### src/rtl/sample_strobe_tx_pkg.sv
// Shared types and widths for the strobed 10-bit sample transmitter.
// Contents:
//   SAMPLE_W / LO_W / HI_W  sample width and how it is split across the bus
//   sample_t                one sample
//   tx_state_t              transmit FSM states
package sample_tx_pkg;
    localparam int SAMPLE_W = 10;
    localparam int LO_W     = 8;
    localparam int HI_W     = 2;

    typedef logic [SAMPLE_W-1:0] sample_t;

    typedef enum logic [1:0] {
        IDLE   = 2'd0,
        STB_HI = 2'd1,
        STB_LO = 2'd2
    } tx_state_t;
endpackage

### src/rtl/sample_strobe_tx_if.sv
// Upstream valid/ready sample push channel.
//   s_data   sample to send (master -> slave)
//   s_valid  s_data valid   (master -> slave)
//   s_ready  slave can take a sample this cycle (slave -> master)
interface sample_strobe_tx_if;
    import sample_tx_pkg::*;
    sample_t s_data;
    logic    s_valid;
    logic    s_ready;

    modport master (output s_data, output s_valid, input s_ready);
    modport slave  (input s_data, input s_valid, output s_ready);
endinterface

### src/rtl/sample_strobe_tx_fifo.sv
// Small synchronous sample FIFO. The head entry is read straight out of the
// storage registers, so a pop consumes the value visible in that cycle.
// Ports:
//   i_clk, i_rst  clock, synchronous active-high reset (pointers/level only)
//   i_push/i_data write one entry (ignored when full)
//   i_pop         drop the head entry (ignored when empty)
//   o_data        head entry
//   o_full/o_empty/o_level  occupancy
module sample_fifo
    import sample_tx_pkg::*;
#(
    parameter int DEPTH = 4
) (
    input  logic                     i_clk,
    input  logic                     i_rst,
    input  logic                     i_push,
    input  sample_t                  i_data,
    input  logic                     i_pop,
    output sample_t                  o_data,
    output logic                     o_full,
    output logic                     o_empty,
    output logic [$clog2(DEPTH):0]   o_level
);
    localparam int AW = $clog2(DEPTH);
    localparam int LW = AW + 1;

    sample_t         r_mem [DEPTH];
    logic [AW-1:0]   r_wptr;
    logic [AW-1:0]   r_rptr;
    logic [LW-1:0]   r_level;
    logic            w_push;
    logic            w_pop;

    assign o_full  = (r_level == LW'(DEPTH));
    assign o_empty = (r_level == '0);
    assign o_level = r_level;
    assign o_data  = r_mem[r_rptr];

    // No pass-through: a full FIFO refuses the push even if it pops this edge.
    assign w_push = i_push & ~o_full;
    assign w_pop  = i_pop & ~o_empty;

    // Storage is not reset; stale entries are unreachable once the pointers clear.
    always_ff @(posedge i_clk) begin
        if (w_push) r_mem[r_wptr] <= i_data;
    end

    always_ff @(posedge i_clk) begin
        if (i_rst) begin
            r_wptr  <= '0;
            r_rptr  <= '0;
            r_level <= '0;
        end else begin
            if (w_push) r_wptr <= r_wptr + AW'(1);
            if (w_pop)  r_rptr <= r_rptr + AW'(1);
            case ({w_push, w_pop})
                2'b10:   r_level <= r_level + LW'(1);
                2'b01:   r_level <= r_level - LW'(1);
                default: r_level <= r_level;
            endcase
        end
    end
endmodule

### src/rtl/sample_strobe_tx.sv
// Transmit side of the strobed 10-bit sample bus. Samples pushed through the
// valid/ready channel are buffered, then sent one per frame: data is loaded
// and the strobe raised for HI_CYC cycles, then dropped for LO_CYC cycles with
// data held. A waiting sample starts the next frame straight from STB_LO.
// Ports:
//   i_clk, i_rst   clock, synchronous active-high reset
//   i_ena          allow new frames to start (FIFO accepts regardless)
//   s_if           upstream push channel (slave side)
//   o_tx_lo/o_tx_hi/o_tx_stb  registered bus outputs
//   o_busy         FSM not idle
//   o_fifo_level   buffered samples
//   o_sent_count   frames started since reset, wrapping
module sample_strobe_tx
    import sample_tx_pkg::*;
#(
    parameter int FIFO_DEPTH = 4,
    parameter int HI_CYC     = 1,
    parameter int LO_CYC     = 1
) (
    input  logic                          i_clk,
    input  logic                          i_rst,
    input  logic                          i_ena,
    sample_strobe_tx_if.slave             s_if,
    output logic [LO_W-1:0]               o_tx_lo,
    output logic [HI_W-1:0]               o_tx_hi,
    output logic                          o_tx_stb,
    output logic                          o_busy,
    output logic [$clog2(FIFO_DEPTH):0]   o_fifo_level,
    output logic [15:0]                   o_sent_count
);
    localparam int MAXC = (HI_CYC > LO_CYC) ? HI_CYC : LO_CYC;
    localparam int CW   = $clog2(MAXC) + 1;
    localparam logic [CW-1:0] HI_LAST = CW'(HI_CYC - 1);
    localparam logic [CW-1:0] LO_LAST = CW'(LO_CYC - 1);

    tx_state_t       r_state, w_nxt_state;
    logic [CW-1:0]   r_cnt, w_nxt_cnt;
    logic [LO_W-1:0] r_tx_lo;
    logic [HI_W-1:0] r_tx_hi;
    logic            r_tx_stb, w_nxt_stb;
    logic [15:0]     r_sent;
    logic            w_pop;
    logic            w_full;
    logic            w_empty;
    sample_t         w_head;

    sample_fifo #(.DEPTH(FIFO_DEPTH)) u_fifo (
        .i_clk   (i_clk),
        .i_rst   (i_rst),
        .i_push  (s_if.s_valid),
        .i_data  (s_if.s_data),
        .i_pop   (w_pop),
        .o_data  (w_head),
        .o_full  (w_full),
        .o_empty (w_empty),
        .o_level (o_fifo_level)
    );

    assign s_if.s_ready = ~w_full;

    always_ff @(posedge i_clk) begin
        if (i_rst) begin
            r_state  <= IDLE;
            r_cnt    <= '0;
            r_tx_stb <= 1'b0;
        end else begin
            r_state  <= w_nxt_state;
            r_cnt    <= w_nxt_cnt;
            r_tx_stb <= w_nxt_stb;
        end
    end

    always_comb begin
        w_nxt_state = r_state;
        w_nxt_cnt   = r_cnt;
        w_nxt_stb   = r_tx_stb;
        w_pop       = 1'b0;
        case (r_state)
            IDLE: begin
                if (i_ena && !w_empty) begin
                    w_pop       = 1'b1;
                    w_nxt_stb   = 1'b1;
                    w_nxt_cnt   = '0;
                    w_nxt_state = STB_HI;
                end
            end
            STB_HI: begin
                if (r_cnt == HI_LAST) begin
                    w_nxt_stb   = 1'b0;
                    w_nxt_cnt   = '0;
                    w_nxt_state = STB_LO;
                end else begin
                    w_nxt_cnt   = r_cnt + CW'(1);
                end
            end
            STB_LO: begin
                if (r_cnt == LO_LAST) begin
                    w_nxt_cnt = '0;
                    if (i_ena && !w_empty) begin
                        // back-to-back: next frame starts without an IDLE cycle
                        w_pop       = 1'b1;
                        w_nxt_stb   = 1'b1;
                        w_nxt_state = STB_HI;
                    end else begin
                        w_nxt_state = IDLE;
                    end
                end else begin
                    w_nxt_cnt = r_cnt + CW'(1);
                end
            end
            default: begin
                w_nxt_state = IDLE;
                w_nxt_cnt   = '0;
                w_nxt_stb   = 1'b0;
            end
        endcase
    end

    // Data and frame count only move on a frame start, so data holds through
    // the whole frame and keeps its last value while idle.
    always_ff @(posedge i_clk) begin
        if (i_rst) begin
            r_tx_lo <= '0;
            r_tx_hi <= '0;
            r_sent  <= '0;
        end else if (w_pop) begin
            r_tx_lo <= w_head[LO_W-1:0];
            r_tx_hi <= w_head[SAMPLE_W-1:LO_W];
            r_sent  <= r_sent + 16'd1;
        end
    end

    assign o_tx_lo      = r_tx_lo;
    assign o_tx_hi      = r_tx_hi;
    assign o_tx_stb     = r_tx_stb;
    assign o_busy       = (r_state != IDLE);
    assign o_sent_count = r_sent;
endmodule

### src/flat_wrapper.sv
// flat-port wrapper written by rule: the top's interface ports become plain ports
module sample_strobe_tx_flat import sample_tx_pkg::*;
#(
    parameter int FIFO_DEPTH = 4,
    parameter int HI_CYC     = 1,
    parameter int LO_CYC     = 1
)
  (i_clk, i_rst, i_ena, o_tx_lo, o_tx_hi, o_tx_stb, o_busy, o_fifo_level, o_sent_count, s_if_s_data, s_if_s_valid, s_if_s_ready);
  sample_strobe_tx_if s_if_i ();
  input  logic i_clk;
  input  logic i_rst;
  input  logic i_ena;
  output logic [LO_W-1:0] o_tx_lo;
  output logic [HI_W-1:0] o_tx_hi;
  output logic o_tx_stb;
  output logic o_busy;
  output logic [$clog2(FIFO_DEPTH):0] o_fifo_level;
  output logic [15:0] o_sent_count;
  input wire logic [$bits(s_if_i.s_data)-1:0] s_if_s_data;
  input wire logic [$bits(s_if_i.s_valid)-1:0] s_if_s_valid;
  output wire logic [$bits(s_if_i.s_ready)-1:0] s_if_s_ready;
  assign s_if_i.s_data = s_if_s_data;
  assign s_if_i.s_valid = s_if_s_valid;
  assign s_if_s_ready = s_if_i.s_ready;
  sample_strobe_tx #(.FIFO_DEPTH(FIFO_DEPTH), .HI_CYC(HI_CYC), .LO_CYC(LO_CYC)) u_core (.i_clk(i_clk), .i_rst(i_rst), .i_ena(i_ena), .s_if(s_if_i), .o_tx_lo(o_tx_lo), .o_tx_hi(o_tx_hi), .o_tx_stb(o_tx_stb), .o_busy(o_busy), .o_fifo_level(o_fifo_level), .o_sent_count(o_sent_count));
endmodule
### config.mk
export PLATFORM = ihp-sg13g2
export DESIGN_NAME = sample_strobe_tx_flat
export DESIGN_NICKNAME = d
export VERILOG_FILES = /design/src/rtl/sample_strobe_tx_pkg.sv /design/src/rtl/sample_strobe_tx_if.sv /design/src/rtl/sample_strobe_tx_fifo.sv /design/src/rtl/sample_strobe_tx.sv /design/src/flat_wrapper.sv
export SDC_FILE = /design/constraint.sdc
export NUM_CORES = 1
export LEC_CHECK = 0
export BUFFER_PORTS_ARGS = -buffer_cell sg13g2_buf_4
export CAP_MARGIN = 25
export CORE_ASPECT_RATIO = 0.75
export CORE_MARGIN = 17
export CORE_UTILIZATION = 30
export DETAILED_ROUTE_END_ITERATION = 6
export PLACE_DENSITY_LB_ADDON = 0.2
export REMOVE_ABC_BUFFERS = 1
export SETUP_SLACK_MARGIN = 0.2
export SYNTH_ARGS = -nofsm -noshare
export SYNTH_HDL_FRONTEND = slang
export SYNTH_SLANG_ARGS = --single-unit
### constraint.sdc
create_clock -name i_clk -period 1.4 [get_ports i_clk]
set_input_delay 0.21 -clock i_clk [delete_from_list [all_inputs] [get_ports i_clk]]
set_output_delay 0.21 -clock i_clk [all_outputs]
set_load 0.01 [all_outputs]
Yosys cells after proc, flatten, opt, wreduce, memory -nomap -nowiden:

Memory sizes are Yosys's and may differ from the RTL's. A register that Yosys moved wholly into a read port is not among the register bits.
Cells that the tools add are included.

* flip-flop bits (word level): 27
* memory bits (writable): 40
* input bits: 14
* logic and storage cells: 53
* memories: 1

Memory list
* u_core.u_fifo.r_mem: depth 4, width 10, rd ports 1, clocked after Yosys merged registers in 1, write ports 1, line sample_strobe_tx_fifo.sv:27 `sample_t r_mem [DEPTH];`

* add/subtract/negate cells: 6
* equality and inequality tests: 8
* muxes and demuxes: 18
* bitwise gates (word level): 4
* reduce and logical (&&, ||, !) cells: 9

Operators by type and width (count)
* $add A16 B1 Y16 const B: 1
* $mux W1: 10
* $mux W2: 3
* $pmux W2 S3: 1
* $pmux W3 S2: 1
* $add A2 B1 Y2 const B: 2
* $eq A2 B1 Y1 const B: 2
* $eq A2 B2 Y1 const B: 2
* $ne A2 B2 Y1 const B: 2
* $pmux W1 S2: 2
* $reduce_bool A2 Y1: 2
* $add A3 B1 Y3 const B: 1
* $eq A3 B3 Y1 const B: 1
* $logic_not A3 Y1: 1
* $pmux W1 S3: 1
* $reduce_and A3 Y1: 1
* $sub A3 B1 Y3 const B: 1
* $and A1 B1 Y1: 2
* $logic_not A2 Y1: 1
* $ne A2 B1 Y1 const B: 1
* $not A1 Y1: 2
* $reduce_and A2 Y1: 1
* $reduce_or A2 Y1: 1
* $add A1 B1 Y1 const B: 1
* 2 further kinds: 2

Logic depth before layout (Yosys ltp):

* depth in word-level cells: 9
* mapped depth: 6

Cells and area by module:

From an unflattened synthesis, not the netlist that was laid out.

* cell total of the unflattened synthesis: 302
* area total of the unflattened synthesis: 6586.3 sq um

By module, submodules not included
* sample_fifo: times used 1, cells each 151, area each 4053.4 sq um, sequential area each 2400.5 sq um
* sample_strobe_tx: times used 1, cells each 151, area each 2532.9 sq um, sequential area each 1420.7 sq um

Least setup slack after synthesis:

OpenSTA, ideal clock, no wires.

* kind: register to register
* start point: reg u_core.u_fifo.r_level[0] (netlist: u_core.u_fifo.o_level[0])
* end point: mem u_core.u_fifo.r_mem[0][0] (netlist name)
* setup time: 0.122 ns
* arrival: 0.914 ns
* data required time: 1.278 ns
* path slack: 0.365 ns
* stages on the path, launching flop included: 7
* path buffers: 2
* clock period less this slack: 1.035 ns
* cells stage by stage: dfrbpq_1 -> buf_8 -> nor2_1 -> a21o_1 -> nor3_1 -> buf_2 -> mux2_1

* word-level cells in the longest chain between the ends: 5

Ends and longest elaborated chain
* start: declaration: line sample_strobe_tx_fifo.sv:30 `logic [LW-1:0] r_level;`
* start signal: assignment: line sample_strobe_tx_fifo.sv:57 `2'b10: r_level <= r_level + LW'(1);`
* start signal: assignment: line sample_strobe_tx_fifo.sv:58 `2'b01: r_level <= r_level - LW'(1);`
* start signal: assignment: line sample_strobe_tx_fifo.sv:59 `default: r_level <= r_level;`
* $eq A3 B3 Y1: line sample_strobe_tx_fifo.sv:34 `assign o_full = (r_level == LW'(DEPTH));`
* $not A1 Y1: line sample_strobe_tx_fifo.sv:40 `assign w_push = i_push & ~o_full;`
* $and A1 B1 Y1: line sample_strobe_tx_fifo.sv:40
* $mux W1: line sample_strobe_tx_fifo.sv:45 `if (w_push) r_mem[r_wptr] <= i_data;`
* $mux W1 (implied by the code): line sample_strobe_tx_fifo.sv:45
* end: declaration: line sample_strobe_tx_fifo.sv:27

No other way between the ends.

Worst setup path after layout:

* start point: reg u_core.r_sent[0] (netlist: u_core.o_sent_count[0])
* end point: reg u_core.r_sent[14] (netlist: u_core.o_sent_count[14])

* word-level cells in the longest chain between the ends: 1

Ends and longest elaborated chain
* start: declaration: line sample_strobe_tx.sv:41 `logic [15:0] r_sent;`
* start signal: assignment: line sample_strobe_tx.sv:129 `r_sent <= r_sent + 16'd1;`
* $add A16 B1 Y16: line sample_strobe_tx.sv:129

No other way between the ends.
A chain may end at the register's enable or synchronous reset.

==> results_dict.tcl <==
set metrics [dict create \
    avgRoutedWirePerCell_um 25.1 \
    post_route_clock_skew_ps 3.79 \
    grt_setup_unrepaired "false" \
    core-area_sq_mm 0.0210 \
    syn-cell-area_sq_mm 0.00643 \
    vias_in_the_first_global_route 2611 \
    cts_made_buffers 17 \
    place.port_buffers 45 \
    worstPathCellList "nand3b_1 > or3_1 > or3_1 > a21oi_1" \
    fillers 1277 \
    cts_tree "done" \
    drive_gt1_share_pct 17.3 \
    timing.max_cap.violations 0 \
    synth.yosys.warnings 1 \
    cell_row_count 33 \
    worstSetupPathType "flip-flop to flip-flop" \
    ctsHoldBuffers 0 \
    area_growth_pct 31.3 \
    cellLeakagePower_nw 838 \
    timing.rr.start "u_core.o_sent_count[0]" \
    gpl.final_weighted_congestion 0.464 \
    finalCritPeriodShare_pct 80.7 \
    1st_iter_drt_viols 79 \
    worstSkewPairLatency_ps 290 \
    postRouteAntennaNets 0 \
    multi_input_comb_area_sq_mm 0.00248 \
    fin_ws_ps 271 \
    ys.flop_type "sg13g2_dfrbpq_1" \
    finalSetupViolCount 0 \
    final.min_clock_period_ps 1130 \
    ports 46 \
    worst_hold_startpoint "i_rst" \
    grt_overflow 0 \
    clk_root_buffer_cell "sg13g2_buf_8" \
    drv_slew 0 \
    critical_path.max_stage_delay_ps 290 \
    critical_path.most_common_cell "sg13g2_or3_1" \
    grt_start_max_net_pins 17 \
    timing.critical_path.fanout_max 7 \
    maxSlewHeadroom_pct 87.3 \
    power.total_mw 6.63 \
    clock_tree.htree_level_count 4 \
    min-delay-path-class "input port to flip-flop" \
    route.detailed.vias_per_inst 5.40 \
    worst_setup_path_start_kind "flip-flop" \
    clkSinkCount 76 \
    grt_first_pass_wirelength_um 17300 \
    place_ws_ps 198 \
    nNetsFinal 452 \
    clock.fmax_mhz 885 \
    pins_over_their_fanout_limit 1 \
    synth_seq_area_share_pct 57.9 \
    via_count 2378 \
    critical_path.startpoint "u_core.o_sent_count[0]" \
    critPathArrivalTime_ps 1300 \
    detail_route.wirelength_um 11000 \
    final-hold-violation-count 0 \
    regArea_sq_mm 0.00372 \
    synthesis.instances 291 \
    syn_avg_cell_area_sq_um 22.1 \
    cts-root-to-sink-buffers 2 \
    holdWs_ps 74.4 \
    finalSetupTns_ps 0 \
    drt_pass1_iterations 4 \
    required_ps 1570 \
    ys_types 32 \
    synth_seq_cells 76 \
    globalRouteTotalUtil_pct 4.81 \
    initial_utilization_pct 30.6 \
    fp.dieArea_sq_mm 0.0327 \
    tightestPinTransition_ps 318 \
    r2r.worst_path.cells 4 \
    route.detailed.drc 0 \
    die_height_um 161 \
    hold-path-cell-count 2 \
    grt_antenna_before_repair 0 \
    slowest_stage "sg13g2_or3_1" \
    peakVddDrop_mv 6.18 \
    floorplan.die.width_um 203 \
    diodes 0 \
    detailed_place_hpwl_um 8410 \
    clkSlewWorstSetupHoldPaths_ps 30 \
    well_tap_count 0 \
    powerDensity_mw_per_mm2 785 \
    failed_checks "fanout limit" \
    outcome "complete, but fails checks" \
    crit_path_end_kind "flip-flop" \
    layout_common_cells "sg13g2_dfrbpq_1 (76), sg13g2_tiehi (76), sg13g2_buf_4 (46), sg13g2_mux2_1 (42), sg13g2_nand2_1 (26)" \
]
## through the flow
step	area [sq um]	utilization [%]	std cells
finish	8450	40.2	440
global route	8450	40.2	440
CTS	8390	39.9	438
detailed placement	7620	36.3	417
global placement	7620	36.3	417
floorplan	6790	-	348
## worst paths after layout
check / endpoint / slack, ps
worst max register to register: u_core.o_sent_count[14] / 270
worst min register to register: u_core.r_state[1] / 260
worst max-delay path: u_core.o_sent_count[14] / 270
worst min-delay path: u_core.o_sent_count[2] / 70
## power by group
group / internal (mW) / switching, mW
clock: 1.72 / 0.722
sequential: 3.46 / 0.137
combinational: 0.373 / 0.226
total: 5.54 / 1.09
## cells by family (layout without fill, tap and decap cells)
logic type	count (synthesis)	in the layout	synth area share, %
XOR/XNOR	12	12	2.71
AO/OA/AOI/OAI	33	33	4.85
buffers and inverters	26	100	3.64
AND/OR/NAND/NOR	91	91	13.1
flip-flops	76	76	57.9
other	1	76	0.113
multiplexers	52	52	17.8
## cell usage after synthesis (2+ instances only)
cell type        number  share of area [%]
sg13g2_nand2_1       26                2.9
sg13g2_mux4_1        10                5.9
sg13g2_buf_4          2               0.45
sg13g2_nor2b_1        3               0.42
sg13g2_xnor2_1       11                2.5
sg13g2_buf_2          7               0.99
sg13g2_nand3_1        8                1.1
sg13g2_o21ai_1        9                1.3
sg13g2_a21o_1         2               0.39
sg13g2_dfrbpq_1      76                 58
sg13g2_nand3b_1       8                1.6
sg13g2_or3_1          5               0.99
sg13g2_a21oi_1       21                3.0
sg13g2_nor2_1        18                2.0
sg13g2_and3_1         2               0.39
sg13g2_nor4_1         4               0.68
sg13g2_buf_1          7               0.79
sg13g2_and4_1         2               0.45
sg13g2_inv_1          8               0.68
sg13g2_nor2_2         2               0.34
sg13g2_nor3_1         5               0.71
sg13g2_buf_8          2               0.73
sg13g2_mux2_1        42                 12
sg13g2_nand4_1        3               0.51
## state kept, by name (all words and copies together), names as in the netlist
| name | cells |
|---|---|
| u_core.o_sent_count | 16 |
| u_core.o_tx_hi | 2 |
| u_core.o_tx_lo | 8 |
| u_core.o_tx_stb | 1 |
| u_core.r_state | 2 |
| u_core.u_fifo.o_level | 3 |
| u_core.u_fifo.r_mem | 40 |
| u_core.u_fifo.r_rptr | 2 |
| u_core.u_fifo.r_wptr | 2 |
## metal layers
| layer | global-route usage [%] | share of wire [%] | routed length (um) |
|---|---|---|---|
| Metal2 | 10.5 | 50 | 5460 |
| Metal3 | 8.87 | 50 | 5550 |
| Metal4 | 0 | 0.16 | 18 |
| Metal5 | 0 | 0 | 0 |
## critical path, delay by kind of cell (launching register included)
family          cells  cell delay, ps
compound gates      1              70
flops               1             230
simple gates        3             710
## timing repair
action                                  4_1_cts  5_1_grt
endpoints found under the setup margin        0       31
setup buffers                                 0        2
resized for setup                             0        5
## cell type report
type	instances	share of cell area (%)
Clock inverter	4	0.258
Inverter	8	0.515
Clock buffer	17	8.87
Multi-Input combinational cell	188	29.4
Timing Repair Buffer	71	10.4
Sequential cell	76	44.1
Tie cell	76	6.53
No activity file was read; power rests on OpenSTA's default activity.
